--- config.mk ---
export PLATFORM = ihp-sg13g2
export DESIGN_NAME = mmio_uart_tx
export DESIGN_NICKNAME = d
export VERILOG_FILES = /design/src/rtl/mmio_uart_tx_pkg.sv /design/src/rtl/mmio_uart_tx_byte_fifo.sv /design/src/rtl/mmio_uart_tx.sv
export SDC_FILE = /design/constraint.sdc
export NUM_CORES = 1
export LEC_CHECK = 0
export ABC_AREA = 1
export CAP_MARGIN = 0
export CORE_MARGIN = 20
export CORE_UTILIZATION = 54
export DETAILED_ROUTE_END_ITERATION = 10
export DONT_BUFFER_PORTS = 1
export GPL_TIMING_DRIVEN = 1
export PLACE_DENSITY = 0.71
export SLEW_MARGIN = 20
export SYNTH_ARGS = -nofsm -noshare
export SYNTH_HDL_FRONTEND = slang
export SYNTH_SLANG_ARGS = --single-unit
--- constraint.sdc ---
create_clock -name clk -period 2.5 [get_ports clk]
set_input_delay 0.25 -clock clk [delete_from_list [all_inputs] [get_ports clk]]
set_output_delay 0.25 -clock clk [all_outputs]
set_load 0.01 [all_outputs]
--- src/rtl/mmio_uart_tx_pkg.sv ---
// -----------------------------------------------------------------------------
// mmio_uart_tx_pkg
//   Shared definitions for the memory-mapped UART transmitter: register
//   offsets relative to the block base address, the STATUS word layout and
//   the serialiser FSM state encodings.
// -----------------------------------------------------------------------------
package mmio_uart_tx_pkg;

   // Register offsets from BASE_ADDR
   localparam logic [31:0] DATA_OFFSET   = 32'h0000_0000;
   localparam logic [31:0] STATUS_OFFSET = 32'h0000_0004;

   // STATUS word as seen by firmware on a lw; busy is bit 0.
   typedef struct packed {
      logic [15:0] rsvd_hi;
      logic [7:0]  count;
      logic [3:0]  rsvd_lo;
      logic        overflow;
      logic        empty;
      logic        full;
      logic        busy;
   } status_t;

   // Serialiser FSM encodings
   localparam logic [1:0] ST_IDLE  = 2'd0;
   localparam logic [1:0] ST_START = 2'd1;
   localparam logic [1:0] ST_DATA  = 2'd2;
   localparam logic [1:0] ST_STOP  = 2'd3;

endpackage

--- src/rtl/mmio_uart_tx_byte_fifo.sv ---
// -----------------------------------------------------------------------------
// byte_fifo
//   Small synchronous FIFO holding bytes waiting to be serialised.
//   A push into a full FIFO is still accepted when a pop happens on the same
//   edge, so a drained slot can be refilled without a bubble.
// Ports
//   clk      in   clock, rising edge
//   rst_n    in   asynchronous active-low reset
//   push_i   in   enqueue request
//   data_i   in   byte to enqueue
//   pop_i    in   dequeue request (ignored when empty)
//   data_o   out  head-of-queue byte (valid when !empty_o)
//   full_o   out  count == DEPTH
//   empty_o  out  count == 0
//   count_o  out  occupancy, 0..DEPTH
//   accept_o out  push_i was taken on this edge
// -----------------------------------------------------------------------------
module byte_fifo #(
   parameter int WIDTH = 8,
   parameter int DEPTH = 4
) (
   input  logic                     clk,
   input  logic                     rst_n,
   input  logic                     push_i,
   input  logic [WIDTH-1:0]         data_i,
   input  logic                     pop_i,
   output logic [WIDTH-1:0]         data_o,
   output logic                     full_o,
   output logic                     empty_o,
   output logic [$clog2(DEPTH):0]   count_o,
   output logic                     accept_o
);

   localparam int AW = $clog2(DEPTH);
   localparam logic [AW-1:0] PTR_ONE  = AW'(1);
   localparam logic [AW:0]   CNT_ONE  = (AW+1)'(1);
   localparam logic [AW:0]   CNT_FULL = (AW+1)'(DEPTH);

   logic [WIDTH-1:0] mem_q [DEPTH];
   logic [AW-1:0]    wr_ptr_q, rd_ptr_q;
   logic [AW:0]      count_q;
   logic             do_push, do_pop;

   assign empty_o  = (count_q == '0);
   assign full_o   = (count_q == CNT_FULL);
   assign count_o  = count_q;
   assign data_o   = mem_q[rd_ptr_q];

   assign do_pop   = pop_i & ~empty_o;
   assign do_push  = push_i & (~full_o | do_pop);
   assign accept_o = do_push;

   // NOTE: storage has no reset; the pointers and count alone define which
   // entries are valid, and leaving the array unreset lets it map to RAM.
   always_ff @(posedge clk) begin
      if (do_push) mem_q[wr_ptr_q] <= data_i;
   end

   // Pointers wrap naturally because DEPTH is a power of two.
   always_ff @(posedge clk or negedge rst_n) begin
      if (!rst_n) begin
         wr_ptr_q <= '0;
         rd_ptr_q <= '0;
         count_q  <= '0;
      end else begin
         if (do_push) wr_ptr_q <= wr_ptr_q + PTR_ONE;
         if (do_pop)  rd_ptr_q <= rd_ptr_q + PTR_ONE;
         case ({do_push, do_pop})
            2'b10:   count_q <= count_q + CNT_ONE;
            2'b01:   count_q <= count_q - CNT_ONE;
            default: count_q <= count_q;
         endcase
      end
   end

endmodule

--- src/rtl/mmio_uart_tx.sv ---
// -----------------------------------------------------------------------------
// mmio_uart_tx
//   UART transmitter mapped onto the single-cycle MIPS data bus. Stores to
//   the DATA register queue a byte; a store to STATUS clears the sticky
//   overflow flag. Bytes are sent 8N1, LSB first, BAUD_DIV clocks per bit,
//   back to back with no idle gap while the queue has data.
// Ports
//   clk        in   system clock, rising edge
//   reset      in   asynchronous active-low reset
//   Address    in   byte address from the ALU
//   WriteData  in   store data; bits [7:0] carry the byte
//   MemWrite   in   store strobe
//   MemRead    in   load strobe (not needed: reads are combinational)
//   ReadData   out  STATUS word when STATUS is addressed, else 0
//   Hit        out  DATA or STATUS addressed; selects IO in the read mux
//   TxD        out  serial line, idle high
//   TxBusy     out  frame in flight or bytes queued
// -----------------------------------------------------------------------------
module mmio_uart_tx
   import mmio_uart_tx_pkg::*;
#(
   parameter logic [31:0] BASE_ADDR  = 32'h1001_0024,
   parameter int          BAUD_DIV   = 434,
   parameter int          FIFO_DEPTH = 4
) (
   input  logic        clk,
   input  logic        reset,
   input  logic [31:0] Address,
   input  logic [31:0] WriteData,
   input  logic        MemWrite,
   input  logic        MemRead,
   output logic [31:0] ReadData,
   output logic        Hit,
   output logic        TxD,
   output logic        TxBusy
);

   localparam int BW = (BAUD_DIV > 1) ? $clog2(BAUD_DIV) : 1;
   localparam int CW = $clog2(FIFO_DEPTH) + 1;
   localparam logic [BW-1:0] BAUD_LAST = BW'(BAUD_DIV - 1);

   // Reset asserts immediately but releases two clocks after the pin rises,
   // so no flop sees the release close to an edge.
   logic [1:0] rst_sync_q;
   logic       rst_n;

   always_ff @(posedge clk or negedge reset) begin
      if (!reset) rst_sync_q <= 2'b00;
      else        rst_sync_q <= {rst_sync_q[0], 1'b1};
   end
   assign rst_n = rst_sync_q[1];

   // ---------------- address decode ----------------
   logic hit_data, hit_status, push_req, status_wr;

   assign hit_data   = (Address == BASE_ADDR + DATA_OFFSET);
   assign hit_status = (Address == BASE_ADDR + STATUS_OFFSET);
   assign Hit        = hit_data | hit_status;
   assign push_req   = MemWrite & hit_data;
   assign status_wr  = MemWrite & hit_status;

   // ---------------- FIFO ----------------
   logic [7:0]    fifo_data;
   logic          fifo_full, fifo_empty, fifo_accept, pop;
   logic [CW-1:0] fifo_count;

   byte_fifo #(
      .WIDTH (8),
      .DEPTH (FIFO_DEPTH)
   ) u_fifo (
      .clk      (clk),
      .rst_n    (rst_n),
      .push_i   (push_req),
      .data_i   (WriteData[7:0]),
      .pop_i    (pop),
      .data_o   (fifo_data),
      .full_o   (fifo_full),
      .empty_o  (fifo_empty),
      .count_o  (fifo_count),
      .accept_o (fifo_accept)
   );

   // ---------------- sticky overflow ----------------
   logic overflow_q;

   always_ff @(posedge clk or negedge rst_n) begin
      if (!rst_n)                          overflow_q <= 1'b0;
      else if (status_wr)                  overflow_q <= 1'b0;
      else if (push_req && !fifo_accept)   overflow_q <= 1'b1;
   end

   // ---------------- serialiser ----------------
   logic [1:0]    state_q, state_d;
   logic [BW-1:0] baud_cnt_q, baud_cnt_d;
   logic [2:0]    bit_idx_q, bit_idx_d;
   logic [7:0]    shift_q, shift_d;
   logic          baud_end;

   assign baud_end = (baud_cnt_q == BAUD_LAST);

   // NOTE: every always_comb output gets a default first so no path leaves it
   // unassigned; otherwise synthesis infers a latch.
   always_comb begin
      state_d    = state_q;
      baud_cnt_d = baud_end ? '0 : baud_cnt_q + BW'(1);
      bit_idx_d  = bit_idx_q;
      shift_d    = shift_q;
      pop        = 1'b0;
      case (state_q)
         ST_IDLE: begin
            baud_cnt_d = '0;
            if (!fifo_empty) begin
               pop     = 1'b1;
               shift_d = fifo_data;
               state_d = ST_START;
            end
         end
         ST_START: begin
            if (baud_end) begin
               state_d   = ST_DATA;
               bit_idx_d = 3'd0;
            end
         end
         ST_DATA: begin
            if (baud_end) begin
               shift_d = {1'b0, shift_q[7:1]};
               if (bit_idx_q == 3'd7) state_d   = ST_STOP;
               else                   bit_idx_d = bit_idx_q + 3'd1;
            end
         end
         ST_STOP: begin
            // Chain straight into the next start bit when more data is queued.
            if (baud_end) begin
               if (!fifo_empty) begin
                  pop     = 1'b1;
                  shift_d = fifo_data;
                  state_d = ST_START;
               end else begin
                  state_d = ST_IDLE;
               end
            end
         end
         default: state_d = ST_IDLE;
      endcase
   end

   // NOTE: sequential state uses non-blocking assignments so every flop samples
   // the pre-edge values regardless of statement order.
   always_ff @(posedge clk or negedge rst_n) begin
      if (!rst_n) begin
         state_q    <= ST_IDLE;
         baud_cnt_q <= '0;
         bit_idx_q  <= '0;
         shift_q    <= '0;
      end else begin
         state_q    <= state_d;
         baud_cnt_q <= baud_cnt_d;
         bit_idx_q  <= bit_idx_d;
         shift_q    <= shift_d;
      end
   end

   // Line level decoded from registered state, so an async reset forces idle
   // high at once.
   always_comb begin
      case (state_q)
         ST_START: TxD = 1'b0;
         ST_DATA:  TxD = shift_q[0];
         default:  TxD = 1'b1;
      endcase
   end

   assign TxBusy = (state_q != ST_IDLE) | ~fifo_empty;

   // ---------------- read data ----------------
   status_t status;

   always_comb begin
      status          = '0;
      status.count    = 8'(fifo_count);
      status.overflow = overflow_q;
      status.empty    = fifo_empty;
      status.full     = fifo_full;
      status.busy     = TxBusy;
   end

   assign ReadData = hit_status ? status : 32'h0;

   logic unused_inputs;
   assign unused_inputs = ^{WriteData[31:8], MemRead};

endmodule

---- After elaboration in Yosys (flattened, before gate mapping) ----
Memory sizes are Yosys's and may differ from the RTL's.
Cells that the tools add are included.
cells by class
  $mul .................................... 0
  reductions and logical operators ........ 12
  $add $sub $neg .......................... 6
  muxes and demuxes ....................... 27
  $lt $le $gt $ge ......................... 0
  shift operators ......................... 0
  equality and inequality tests ........... 16
  bitwise logic cells ..................... 9
  divide/modulo/power cells ............... 0
operators with widths
  operator              number
  $eq 32x29->1 const B  2
  $mux 8                3
  $pmux 8 s3            1
  $mux 9                2
  $ne 2x2->1 const B    6
  $pmux 3 s2            2
  $mux 11               1
  $mux 2                5
  $add 9x1->9 const B   1
  $eq 9x9->1 const B    1
  $mux 3                3
  $pmux 2 s4            1
  $reduce_bool 2->1     4
  $mux 1                7
  $add 3x1->3 const B   2
  $eq 2x2->1 const B    3
  $eq 3x3->1 const B    2
  $reduce_and 5->1      1
  $add 2x1->2 const B   2
  $and 1x1->1           4
  $eq 2x1->1 const B    2
  $pmux 1 s2            2
  $reduce_and 4->1      1
  $logic_not 3->1       1
  other kinds (8)       11
storage, ports and cells
  bits in writable memories ............... 32
  memory bits (read-only) ................. 0
  bits in latches ......................... 0
  memories kept ........................... 1
  bits of input ports ..................... 68
  register bits after elaboration ......... 32
  word-level logic and storage cells ...... 80
memory list
  name          words  width  read ports  clocked after memory_dff  write ports  RTL line                      source
  u_fifo.mem_q  4      8      1           0                         1            mmio_uart_tx_byte_fifo.sv:39  logic [WIDTH-1:0] mem_q [DEPTH];

---- Longest topological paths before layout ----
Gate-level depths: netlist (run 1).
  depth after elaboration ................. 11
  gate-level depth with buffers ........... 13

---- Cells and area by module ----
From an unflattened synthesis (run 1), not the netlist that was laid out.
unflattened totals
  cell total of the unflattened synthesis .. 424
  area, all modules ....................... 6235.8 um^2
modules (own cells, without submodules)
  module        instances  area each (um^2)  cells each
  byte_fifo     1          3436.2            205
  mmio_uart_tx  1          2799.6            219

---- Worst setup path before layout (run 1) ----
Ideal clock, no wire load.
  path type ............................... input port to flip-flop
  start point ............................. input port Address[12]
  end point ............................... memory u_fifo.mem_q[3][0]
  stages on the path ...................... 12
  arrival ................................. 1149 ps
  slack ................................... 1231 ps
  buffers on the path ..................... 0
  path through ............................ nor2_1 nand2_1 nor2_1 nand2_1 nor2_1 nand2_1 inv_2 nand2_2 nor2_2 nand2_2 nand2_1 nand2_1
between the ends
  longest elaborated chain between the ends .. 5
RTL lines
  item                          RTL line                      source
  start, declared               mmio_uart_tx.sv:28            input logic [31:0] Address,
  $eq 32x29->1                  mmio_uart_tx.sv:56            assign hit_data = (Address == BASE_ADDR + DATA_OFFSET);
  $and 1x1->1                   mmio_uart_tx.sv:59            assign push_req = MemWrite & hit_data;
  $and 1x1->1                   mmio_uart_tx_byte_fifo.sv:50  assign do_push = push_i & (~full_o | do_pop);
  $mux 1                        mmio_uart_tx_byte_fifo.sv:56  if (do_push) mem_q[wr_ptr_q] <= data_i;
  $mux 1 (not written as such)  mmio_uart_tx_byte_fifo.sv:56
  end, declared                 mmio_uart_tx_byte_fifo.sv:39
No other way between the ends.

---- Worst setup path after layout (run 1) ----
  start point ............................. register baud_cnt_q[0]
  end point ............................... memory u_fifo.mem_q[3][7]
between the ends
  longest elaborated chain between the ends .. 8
RTL lines
  item                          RTL line                      source
  start, declared               mmio_uart_tx.sv:94            logic [BW-1:0] baud_cnt_q, baud_cnt_d;
  start signal, assigned        mmio_uart_tx.sv:157           baud_cnt_q <= baud_cnt_d;
  $eq 9x9->1                    mmio_uart_tx.sv:99            assign baud_end = (baud_cnt_q == BAUD_LAST);
  $mux 1                        mmio_uart_tx.sv:133           if (baud_end) begin
  $pmux 1 s2                    mmio_uart_tx.sv:109           case (state_q)
  $and 1x1->1                   mmio_uart_tx_byte_fifo.sv:49  assign do_pop = pop_i & ~empty_o;
  $or 1x1->1                    mmio_uart_tx_byte_fifo.sv:50
  $and 1x1->1                   mmio_uart_tx_byte_fifo.sv:50
  $mux 1                        mmio_uart_tx_byte_fifo.sv:56
  $mux 1 (not written as such)  mmio_uart_tx_byte_fifo.sv:56
No other way between the ends.

==> impl_metrics.json, run 1 <==
{
  "status": "complete, but fails checks",
  "violations": "max-fanout violations",
  "crit_arrival_ns": 1.87,
  "grt_util_all_layers": 0.0729,
  "ant_nets": 0,
  "synth.top_cells.by_area": "dfrbpq_1 50%, nand2_1 15%, nor2_1 6.6%",
  "tightest_slew_ns": 0.258,
  "yosysTopAreaCell": "dfrbpq_1",
  "ys_ff_latch": 64,
  "hold_path.class": "input pin to register",
  "die_area_um2": 21900,
  "fin_crit_sh": 0.663,
  "fin_ws_ns": 0.843,
  "antenna_found_initial": 0,
  "synth_cells": 468,
  "gp_congestion": 0.588,
  "ys_types": 24,
  "cts_sinks": 64,
  "fanout_violations": 1,
  "grt.overflow.total": 0,
  "path_cells": "nand2b_1 -> nor2_1 -> nand3_1 -> nand2_2 -> nand2b_2 -> nand2b_2 -> nand2_2 -> nor2_2 -> buf_1 -> nand2_2 -> nand2_1 -> nand2_1",
  "seq_area_um2": 3140,
  "ir_drop_uv": 3520,
  "core_um2": 11000,
  "grt_setup_unrepaired": "false",
  "power.total_mw": 2.15,
  "finish.net_count": 597,
  "htreeDepth": 4,
  "first_pass_iters": 4,
  "yosys_most_used_dff": "dfrbpq_1",
  "cap_viol_max_count": 0,
  "power.density_nw_per_um2": 307,
  "vias_per_cell": 5.30,
  "max_freq_ghz": 0.604,
  "avgRoutedWirePerCell_um": 21.2,
  "worst-path-max-fanout": 8,
  "synth_top_area_frac": 0.499,
  "root_buffer": "buf_4",
  "post_route_cells_drive_above_1_share": 0.0474,
  "drt-initial-drc-count": 112,
  "initial_utilization": 0.572,
  "finalSetupViolations": 0,
  "die_width_um": 148,
  "clockBufferDepth": 2,
  "nWellTaps": 0,
  "yosysSeqAreaShare": 0.499,
  "regToRegSetupSlack_ns": 0.84,
  "worst_path_max_delay_cell": "dfrbpq_1",
  "p_leak_nw": 272,
  "fp-row-count": 27,
  "relSlewSlack": 0.897,
  "yosys-top-cells-count": "133 x nand2_1, 64 x dfrbpq_1, 57 x nor2_1, 54 x inv_1",
  "drc": 0,
  "cts_setup_buffers": 0,
  "syn_avg_cell_area_um2": 13.4,
  "port_buffers": 0,
  "yosys_warnings": 1,
  "start_kind": "register",
  "clock_latency_ns": 0.33,
  "grt_max_degree": 17,
  "io_pins": 103,
  "diodes": 0,
  "fin_crit_ns": 1.66,
  "synthToLayoutAreaGrowth_pct": 11.7,
  "skew_ns": 0.00474,
  "path_class": "register to register",
  "crit_required_ns": 2.71,
  "synth_area_um2": 6280,
  "dp_slack_ns": 0.850,
  "cts_tree": "built",
  "fp.dieH_um": 148,
  "cp-end-kind": "register",
  "clkSlewWorstSetupHoldPaths_ns": 0.03,
  "grt_pass1_vias": 2877,
  "wirelength_um": 11200,
  "cp_slowest_stage_delay_ns": 0.21,
  "synth.most_common_cell": "nand2_1",
  "dr_total_vias": 2795,
  "fillCellCount": 587,
  "multi_input_area_um2": 2560,
  "cpMostUsedCell": "nand2_2",
  "drv_slew": 0,
  "hpwl_um": 8870,
  "cts_buffers": 17,
  "grt_first_pass_wirelength_um": 17500,
  "fin_tns_setup_ns": 0,
  "hold_viol": 0
}
## worst paths after layout
path	startpoint	cells after the start	endpoint
max	baud_cnt_q[0]	12	u_fifo.mem_q[3][7]
min	WriteData[6]	2	u_fifo.mem_q[2][6]
max reg2reg	baud_cnt_q[0]	12	u_fifo.mem_q[3][7]
min reg2reg	rst_sync_q[0]	0	rst_sync_q[1]
max in group asynchronous	rst_sync_q[1]	2	baud_cnt_q[7]
min in group asynchronous	rst_sync_q[1]	0	shift_q[6]
## critical path: cells and delay by family, from the launching register on
kind	cells	cell delay, ns
and+or+nand+nor	11	1.19
buffers and inverters	1	0.17
DFF	1	0.21
## area by class of cell
class	count	area share
Sequential cell	64	0.447
Multi-Input combinational cell	310	0.364
Tie cell	58	0.0600
Clock buffer	17	0.0558
Inverter	55	0.0429
Timing Repair Buffer	23	0.0302
## flip-flops by register name, indices dropped and copies added (netlist names)
name,cells
overflow_q,1
u_fifo.mem_q,32
u_fifo.count_o,3
u_fifo.wr_ptr_q,2
u_fifo.rd_ptr_q,2
shift_q,8
rst_sync_q,2
bit_idx_q,3
baud_cnt_q,9
state_q,2
## layer usage
metal	global-route usage	vias up	wire length, µm
Metal1	-	1553	-
Metal2	0.183	1189	6050
Metal3	0.117	53	4790
Metal4	0	0	354
Metal5	0	-	0
## placed cells by master, fill, tap and decap left out, drive strengths merged, types with 2 or more instances in the layout
master	n
nand2	136
a21oi	25
nand3	21
tiehi	33
nand4	5
nand2b	5
dfrbpq	64
nor2	58
nor3	11
xnor2	6
inv	55
mux2	2
buf	35
tielo	25
o21ai	34
dlygate4sd3	5
nor2b	5
## stage by stage
stage / hold WS [ns] / cells / util / area [µm²]
5_1_grt: 0.00175 / 527 / 0.640 / 7020
2_1_floorplan: 0.184 / 524 / - / 6690
3_5_place_dp: 0.188 / 505 / 0.596 / 6540
4_1_cts: 0.00724 / 522 / 0.632 / 6940
3_3_place_gp: 0.189 / 505 / 0.596 / 6540
6_report: 0.0205 / 527 / 0.640 / 7020
## where the power goes
part	total [mW]	internal [mW]	switching, mW
combinational	0.0355	0.00947	0.0260
sequential	1.37	1.36	0.00114
clock	0.754	0.481	0.273
## cells by family after synthesis
logic type / share of synthesized area
and+or+nand+nor: 0.300
buffers and inverters: 0.0916
DFF: 0.499
AOI/OAI and AO/OA: 0.0872
xor gates and xnor gates: 0.0139
muxes: 0.00578
other: 0.00231
## timing repair
item                                   CTS  global route
hold buffers                             0             5
endpoints found under the hold margin    0             7
gates resized for setup                  0             0
Note: power is estimated with default switching activity, not from simulation.
==> inputs of run 2 (changes only) <==
- clock period: 2.5 -> 1.7 ns (I/O delays scaled with it)
==> run 2 against run 1 <==
  * The flow still finishes with violations (max-fanout violations)
  * Combinational power is 82% higher
  * Setup slack got worse by 0.58 ns
  * Non-clock buffer count rose by 7
  * Largest cell class unchanged
  * Routed wire length rose by 0.46%
  * Sequential share of layout area shrank 0.63 points
  * Sequential power up 47%
  * Register-to-register slack got worse by 0.58 ns
  * First-iteration DRC count is 0.89% higher
  * Worst hold slack better by 0.088 ns
  * Power is 48% higher
  * Count of clock-buffer cells in the layout is the same
==> impl_metrics.json, run 2 (synthesis gave the netlist of run 1 again) <==
{
  "status": "complete, but fails checks",
  "violations": "max-fanout violations",
  "cp-end-kind": "register",
  "fanout_violations": 1,
  "fp-row-count": 27,
  "cp_slowest_stage_delay_ns": 0.22,
  "skew_ns": 0.00754,
  "cts_buffers": 17,
  "top_register": "u_fifo.mem_q",
  "root_buffer": "buf_4",
  "tightest_slew_ns": 0.248,
  "path_class": "register to register",
  "ir_drop_uv": 5850,
  "hold_viol": 0,
  "avgRoutedWirePerCell_um": 21.0,
  "metal2_length_um": 5940,
  "drv_slew": 0,
  "fp.dieH_um": 148,
  "fin_area_um2": 7120,
  "initial_utilization": 0.572,
  "worst-path-max-fanout": 6,
  "dr_total_vias": 2868,
  "vias_per_cell": 5.37,
  "post_route_cells_drive_above_1_share": 0.0506,
  "gp_congestion": 0.587,
  "hold_path.class": "input pin to register",
  "cts_setup_buffers": 0,
  "power.density_nw_per_um2": 447,
  "finish.net_count": 604,
  "crit_arrival_ns": 1.65,
  "largest_register_ffs": 32,
  "io_pins": 103,
  "largestRegisters": "u_fifo.mem_q (32), baud_cnt_q (9), shift_q (8)",
  "die_area_um2": 21900,
  "final_cell_mix": "133 x nand2_1, 64 x dfrbpq_1, 57 x nor2_1",
  "antenna_found_initial": 0,
  "cts_sinks": 64,
  "dp_cells": 507,
  "cap_viol_max_count": 0,
  "max_freq_ghz": 0.696,
  "die_width_um": 148,
  "ant_nets": 0,
  "first_pass_iters": 4,
  "dp_slack_ns": 0.248,
  "fin_ws_ns": 0.264,
  "start_kind": "register",
  "finalSetupViolations": 0,
  "core_um2": 11000,
  "final_util": 0.649,
  "clkSlewWorstSetupHoldPaths_ns": 0.03,
  "worst_path_max_delay_cell": "dfrbpq_1",
  "hpwl_um": 8920,
  "grt_util_all_layers": 0.0739,
  "drt-initial-drc-count": 113,
  "htreeDepth": 4,
  "path_cells": "nor2_1 -> nor2_1 -> nand2_1 -> nand2b_2 -> nand2b_2 -> nand2_2 -> nor2_2 -> buf_2 -> nand3_1 -> nand2_1",
  "postCtsHoldBufs": 10,
  "relSlewSlack": 0.901,
  "clock_latency_ns": 0.33,
  "grt_setup_unrepaired": "false",
  "detailed_place.area_um2": 6560,
  "grt_first_pass_wirelength_um": 17900,
  "crit_required_ns": 1.91,
  "fin_tns_setup_ns": 0,
  "final_common_cell": "nand2_1",
  "cts_tree": "built",
  "diodes": 0,
  "grt_max_degree": 17,
  "fin_crit_ns": 1.44,
  "fin_cells": 534,
  "grt.overflow.total": 0,
  "cts_resized": 0,
  "synthToLayoutAreaGrowth_pct": 13.3,
  "fin_crit_sh": 0.845,
  "power.total_mw": 3.18,
  "drc": 0,
  "nWellTaps": 0,
  "wl_metal3_um": 4990,
  "clockBufferDepth": 2,
  "routed-wl-metal4_um": 290,
  "p_leak_nw": 267,
  "holdWs_ns": 0.109,
  "grt_pass1_vias": 2881,
  "wirelength_um": 11200,
  "port_buffers": 0
}
-- run 2: cell count changes in the layout (fill, tap and decap cells not counted) --
cell / previous run / this run
buf_2: 0 / 2
dlygate4sd3_1: 5 / 10
-- run 2: critical path, delay by kind of cell, from the launching register on --
family                 cells  cell delay, ns
flip-flops                 1            0.22
buffers and inverters      1            0.15
AND/OR/NAND/NOR            9            0.96
-- run 2: worst paths after layout --
path / from / to / slack (ns) / cells after the start
worst max-delay path: state_q[0] / u_fifo.mem_q[3][4] / 0.26 / 10
worst min-delay path: MemWrite / overflow_q / 0.11 / 4
worst max register to register: state_q[0] / u_fifo.mem_q[3][4] / 0.26 / 10
worst min register to register: rst_sync_q[0] / rst_sync_q[1] / 0.20 / 0
max in group asynchronous: rst_sync_q[1] / baud_cnt_q[4] / 0.97 / 1
min in group asynchronous: reset / rst_sync_q[1] / 0.33 / 1
-- run 2: final cells by class --
cell class | instances | area (µm²)
timing repair buffer | 30 | 312
sequential | 64 | 3140
multi-input combinational | 310 | 2560
fill | 596 | 3860
tie | 58 | 421
inverter | 55 | 301
clock buffer | 17 | 392
-- run 2: power breakdown --
part	internal [mW]	switching, mW
Clock	0.707	0.402
Combinational	0.0202	0.0444
Sequential	2.01	0.00179
Total	2.73	0.448
-- run 2: metal layers --
| metal | GRT usage | vias up | part of all wire |
|---|---|---|---|
| Metal4 | 0 | 2 | 0.026 |
| Metal3 | 0.122 | 59 | 0.44 |
| Metal2 | 0.181 | 1238 | 0.53 |
| Metal5 | 0 | - | 0.0023 |
| Metal1 | - | 1569 | - |
==> inputs of run 3 (changes only) <==
- ABC_AREA: 1 -> 0
- clock period: 1.7 -> 1.5 ns (I/O delays scaled with it)
==> run 3 against run 2 <==
  * The flow still finishes with violations (max-fanout violations)
  * Via count down 31%
  * Worst hold slack improved by 0.025 ns
  * Non-clock buffer count up 2
  * Die area fell by 5.2%
  * Critical path depth decreased by 2
  * Count of clock-buffer cells in the layout unchanged
  * Utilization grew 1.9 points
  * Maximum frequency increased by 1.5%
  * Cell area shrank 4.4%
  * Largest power group unchanged
  * Highest routed layer is now Metal4
==> impl_metrics.json, run 3 <==
{
  "synth.most_common_cell": "dfrbpq_1",
  "drv_slew": 0,
  "finalSetupViolations": 0,
  "core_um2": 10200,
  "hold_path.class": "input pin to register",
  "fin_ws_ns": 0.0846,
  "htreeDepth": 4,
  "synth.top_cells.by_area": "dfrbpq_1 54%, mux2_1 15%, mux4_1 5.2%",
  "vias_per_cell": 5.55,
  "metal2_length_um": 5150,
  "grt_pass1_vias": 2133,
  "yosysTopAreaCell": "dfrbpq_1",
  "status": "complete, but fails checks",
  "start_kind": "register",
  "routed-wl-metal4_um": 11,
  "dp_cells": 329,
  "diodes": 0,
  "avgRoutedWirePerCell_um": 25.9,
  "top_register": "u_fifo.mem_q",
  "clockBufferDepth": 2,
  "syn_avg_cell_area_um2": 20.4,
  "hold_viol": 0,
  "fp-row-count": 26,
  "finish.net_count": 427,
  "grt_util_all_layers": 0.0639,
  "dp_slack_ns": 0.0392,
  "final_cell_mix": "63 x dfrbpq_1, 47 x mux2_1, 33 x tiehi",
  "final_common_cell": "dfrbpq_1",
  "antenna_found_initial": 0,
  "synth_top_area_frac": 0.537,
  "relSlewSlack": 0.908,
  "synth_area_um2": 5830,
  "yosys_warnings": 1,
  "synthToLayoutAreaGrowth_pct": 16.7,
  "nWellTaps": 0,
  "wl_metal3_um": 4080,
  "seq_area_um2": 3140,
  "max_freq_ghz": 0.706,
  "p_leak_nw": 251,
  "fillCellCount": 478,
  "grt.overflow.total": 0,
  "largest_register_ffs": 32,
  "drc": 0,
  "power.density_nw_per_um2": 529,
  "first_pass_iters": 4,
  "die_area_um2": 20700,
  "gp_congestion": 0.587,
  "cp-end-kind": "register",
  "multi_input_area_um2": 2400,
  "cap_viol_max_count": 0,
  "cts_tree": "built",
  "ys_types": 30,
  "cts_sinks": 64,
  "die_width_um": 144,
  "largestRegisters": "u_fifo.mem_q (32), baud_cnt_q (9), shift_q (8)",
  "clock_latency_ns": 0.33,
  "synth_cells": 286,
  "tightest_slew_ns": 0.231,
  "grt_max_degree": 17,
  "clkSlewWorstSetupHoldPaths_ns": 0.03,
  "port_buffers": 0,
  "fp.dieH_um": 144,
  "fanout_violations": 1,
  "grt_first_pass_wirelength_um": 14000,
  "initial_utilization": 0.572,
  "path_class": "register to register",
  "yosysSeqAreaShare": 0.537,
  "ir_drop_uv": 7020,
  "ys_ff_latch": 64,
  "io_pins": 103,
  "worst-path-max-fanout": 8,
  "cts_buffers": 17,
  "fin_cells": 357,
  "yosys_most_used_dff": "dfrbpq_1",
  "ant_nets": 0,
  "skew_ns": 0.00807,
  "holdWs_ns": 0.134,
  "root_buffer": "buf_4",
  "crit_required_ns": 1.71,
  "post_route_cells_drive_above_1_share": 0.0980,
  "yosys-top-cells-count": "64 x dfrbpq_1, 47 x mux2_1, 34 x buf_1, 22 x nor2_1, 14 x and2_1",
  "crit_arrival_ns": 1.63,
  "drt-initial-drc-count": 81,
  "violations": "max-fanout violations",
  "dr_total_vias": 1982,
  "hpwl_um": 7160,
  "fin_crit_sh": 0.944,
  "fin_crit_ns": 1.42,
  "wirelength_um": 9240
}
==> run 3: cell types whose count changed after synthesis, sizes merged, moves of 8 or more <==
cell / before / now
nor2: 58 / 22
nand3: 21 / 7
inv: 55 / 10
nor4: 0 / 9
a21oi: 25 / 9
mux2: 2 / 48
o21ai: 34 / 5
and2: 0 / 14
nand2: 136 / 12
mux4: 0 / 8
==> run 3: worst paths after layout <==
path	slack, ns	start	cells past startpoint	end
setup / recovery	0.08	baud_cnt_q[8]	8	u_fifo.mem_q[0][5]
hold / removal	0.13	MemWrite	4	u_fifo.count_o[1]
setup reg to reg	0.08	baud_cnt_q[8]	8	u_fifo.mem_q[0][5]
hold reg to reg	0.20	rst_sync_q[0]	0	rst_sync_q[1]
max in group asynchronous	0.65	rst_sync_q[1]	2	u_fifo.count_o[1]
min in group asynchronous	0.31	reset	1	rst_sync_q[1]
==> run 3: layer usage <==
layer   vias up  share of wire  track usage
Metal1     1121              -            -
Metal4        0         0.0012            0
Metal3        7           0.44       0.0996
Metal2      854           0.56        0.163
Metal5        -              0            0
==> run 3: repair_timing <==
item | 4_1_cts | 5_1_grt
endpoints found under the setup margin | 0 | 32
gates resized for setup | 0 | 4
hold buffers | 10 | 0
endpoints found under the hold margin | 35 | 0
setup buffers | 0 | 1
==> run 3: worst max-delay path, stage by stage (launching register included) <==
cell and delay [ns]:
dfrbpq_1 0.21, nand4_1 0.13, or4_2 0.27, nand4_1 0.09, nand3_1 0.09, buf_4 0.11
nor3_2 0.11, buf_8 0.12, mux2_1 0.17
==> run 3: power breakdown <==
part           internal (mW)  switching, mW  total (mW)
clock network          0.802          0.446        1.25
registers               2.29        0.00187        2.29
logic                 0.0196         0.0438      0.0634
==> run 3: through the flow <==
step / instance area, µm² / setup TNS [ns] / total power, mW / util
after global routing: 6810 / -0.456 / 3.70 / 0.668
after global placement: 6210 / 0 / 2.35 / 0.610
after detailed placement: 6210 / 0 / 2.35 / 0.610
final: 6810 / 0 / 3.60 / 0.668
after floorplan: 6250 / -0.275 / 2.35 / -
after CTS: 6770 / 0 / 3.62 / 0.664
==> run 3: logic make-up after synthesis <==
family	synth area share
buf+inv	0.0516
simple gates	0.142
other cells	0.00249
flops	0.537
compound gates	0.0277
mux	0.202
xor+xnor	0.0373
==> run 3: cell type report <==
type                       count  area share
sequential                    64       0.461
multi-input combinational    176       0.353
clock buffer                  17      0.0576
inverter                      10     0.00800
tie                           58      0.0618
timing repair buffer          32      0.0586
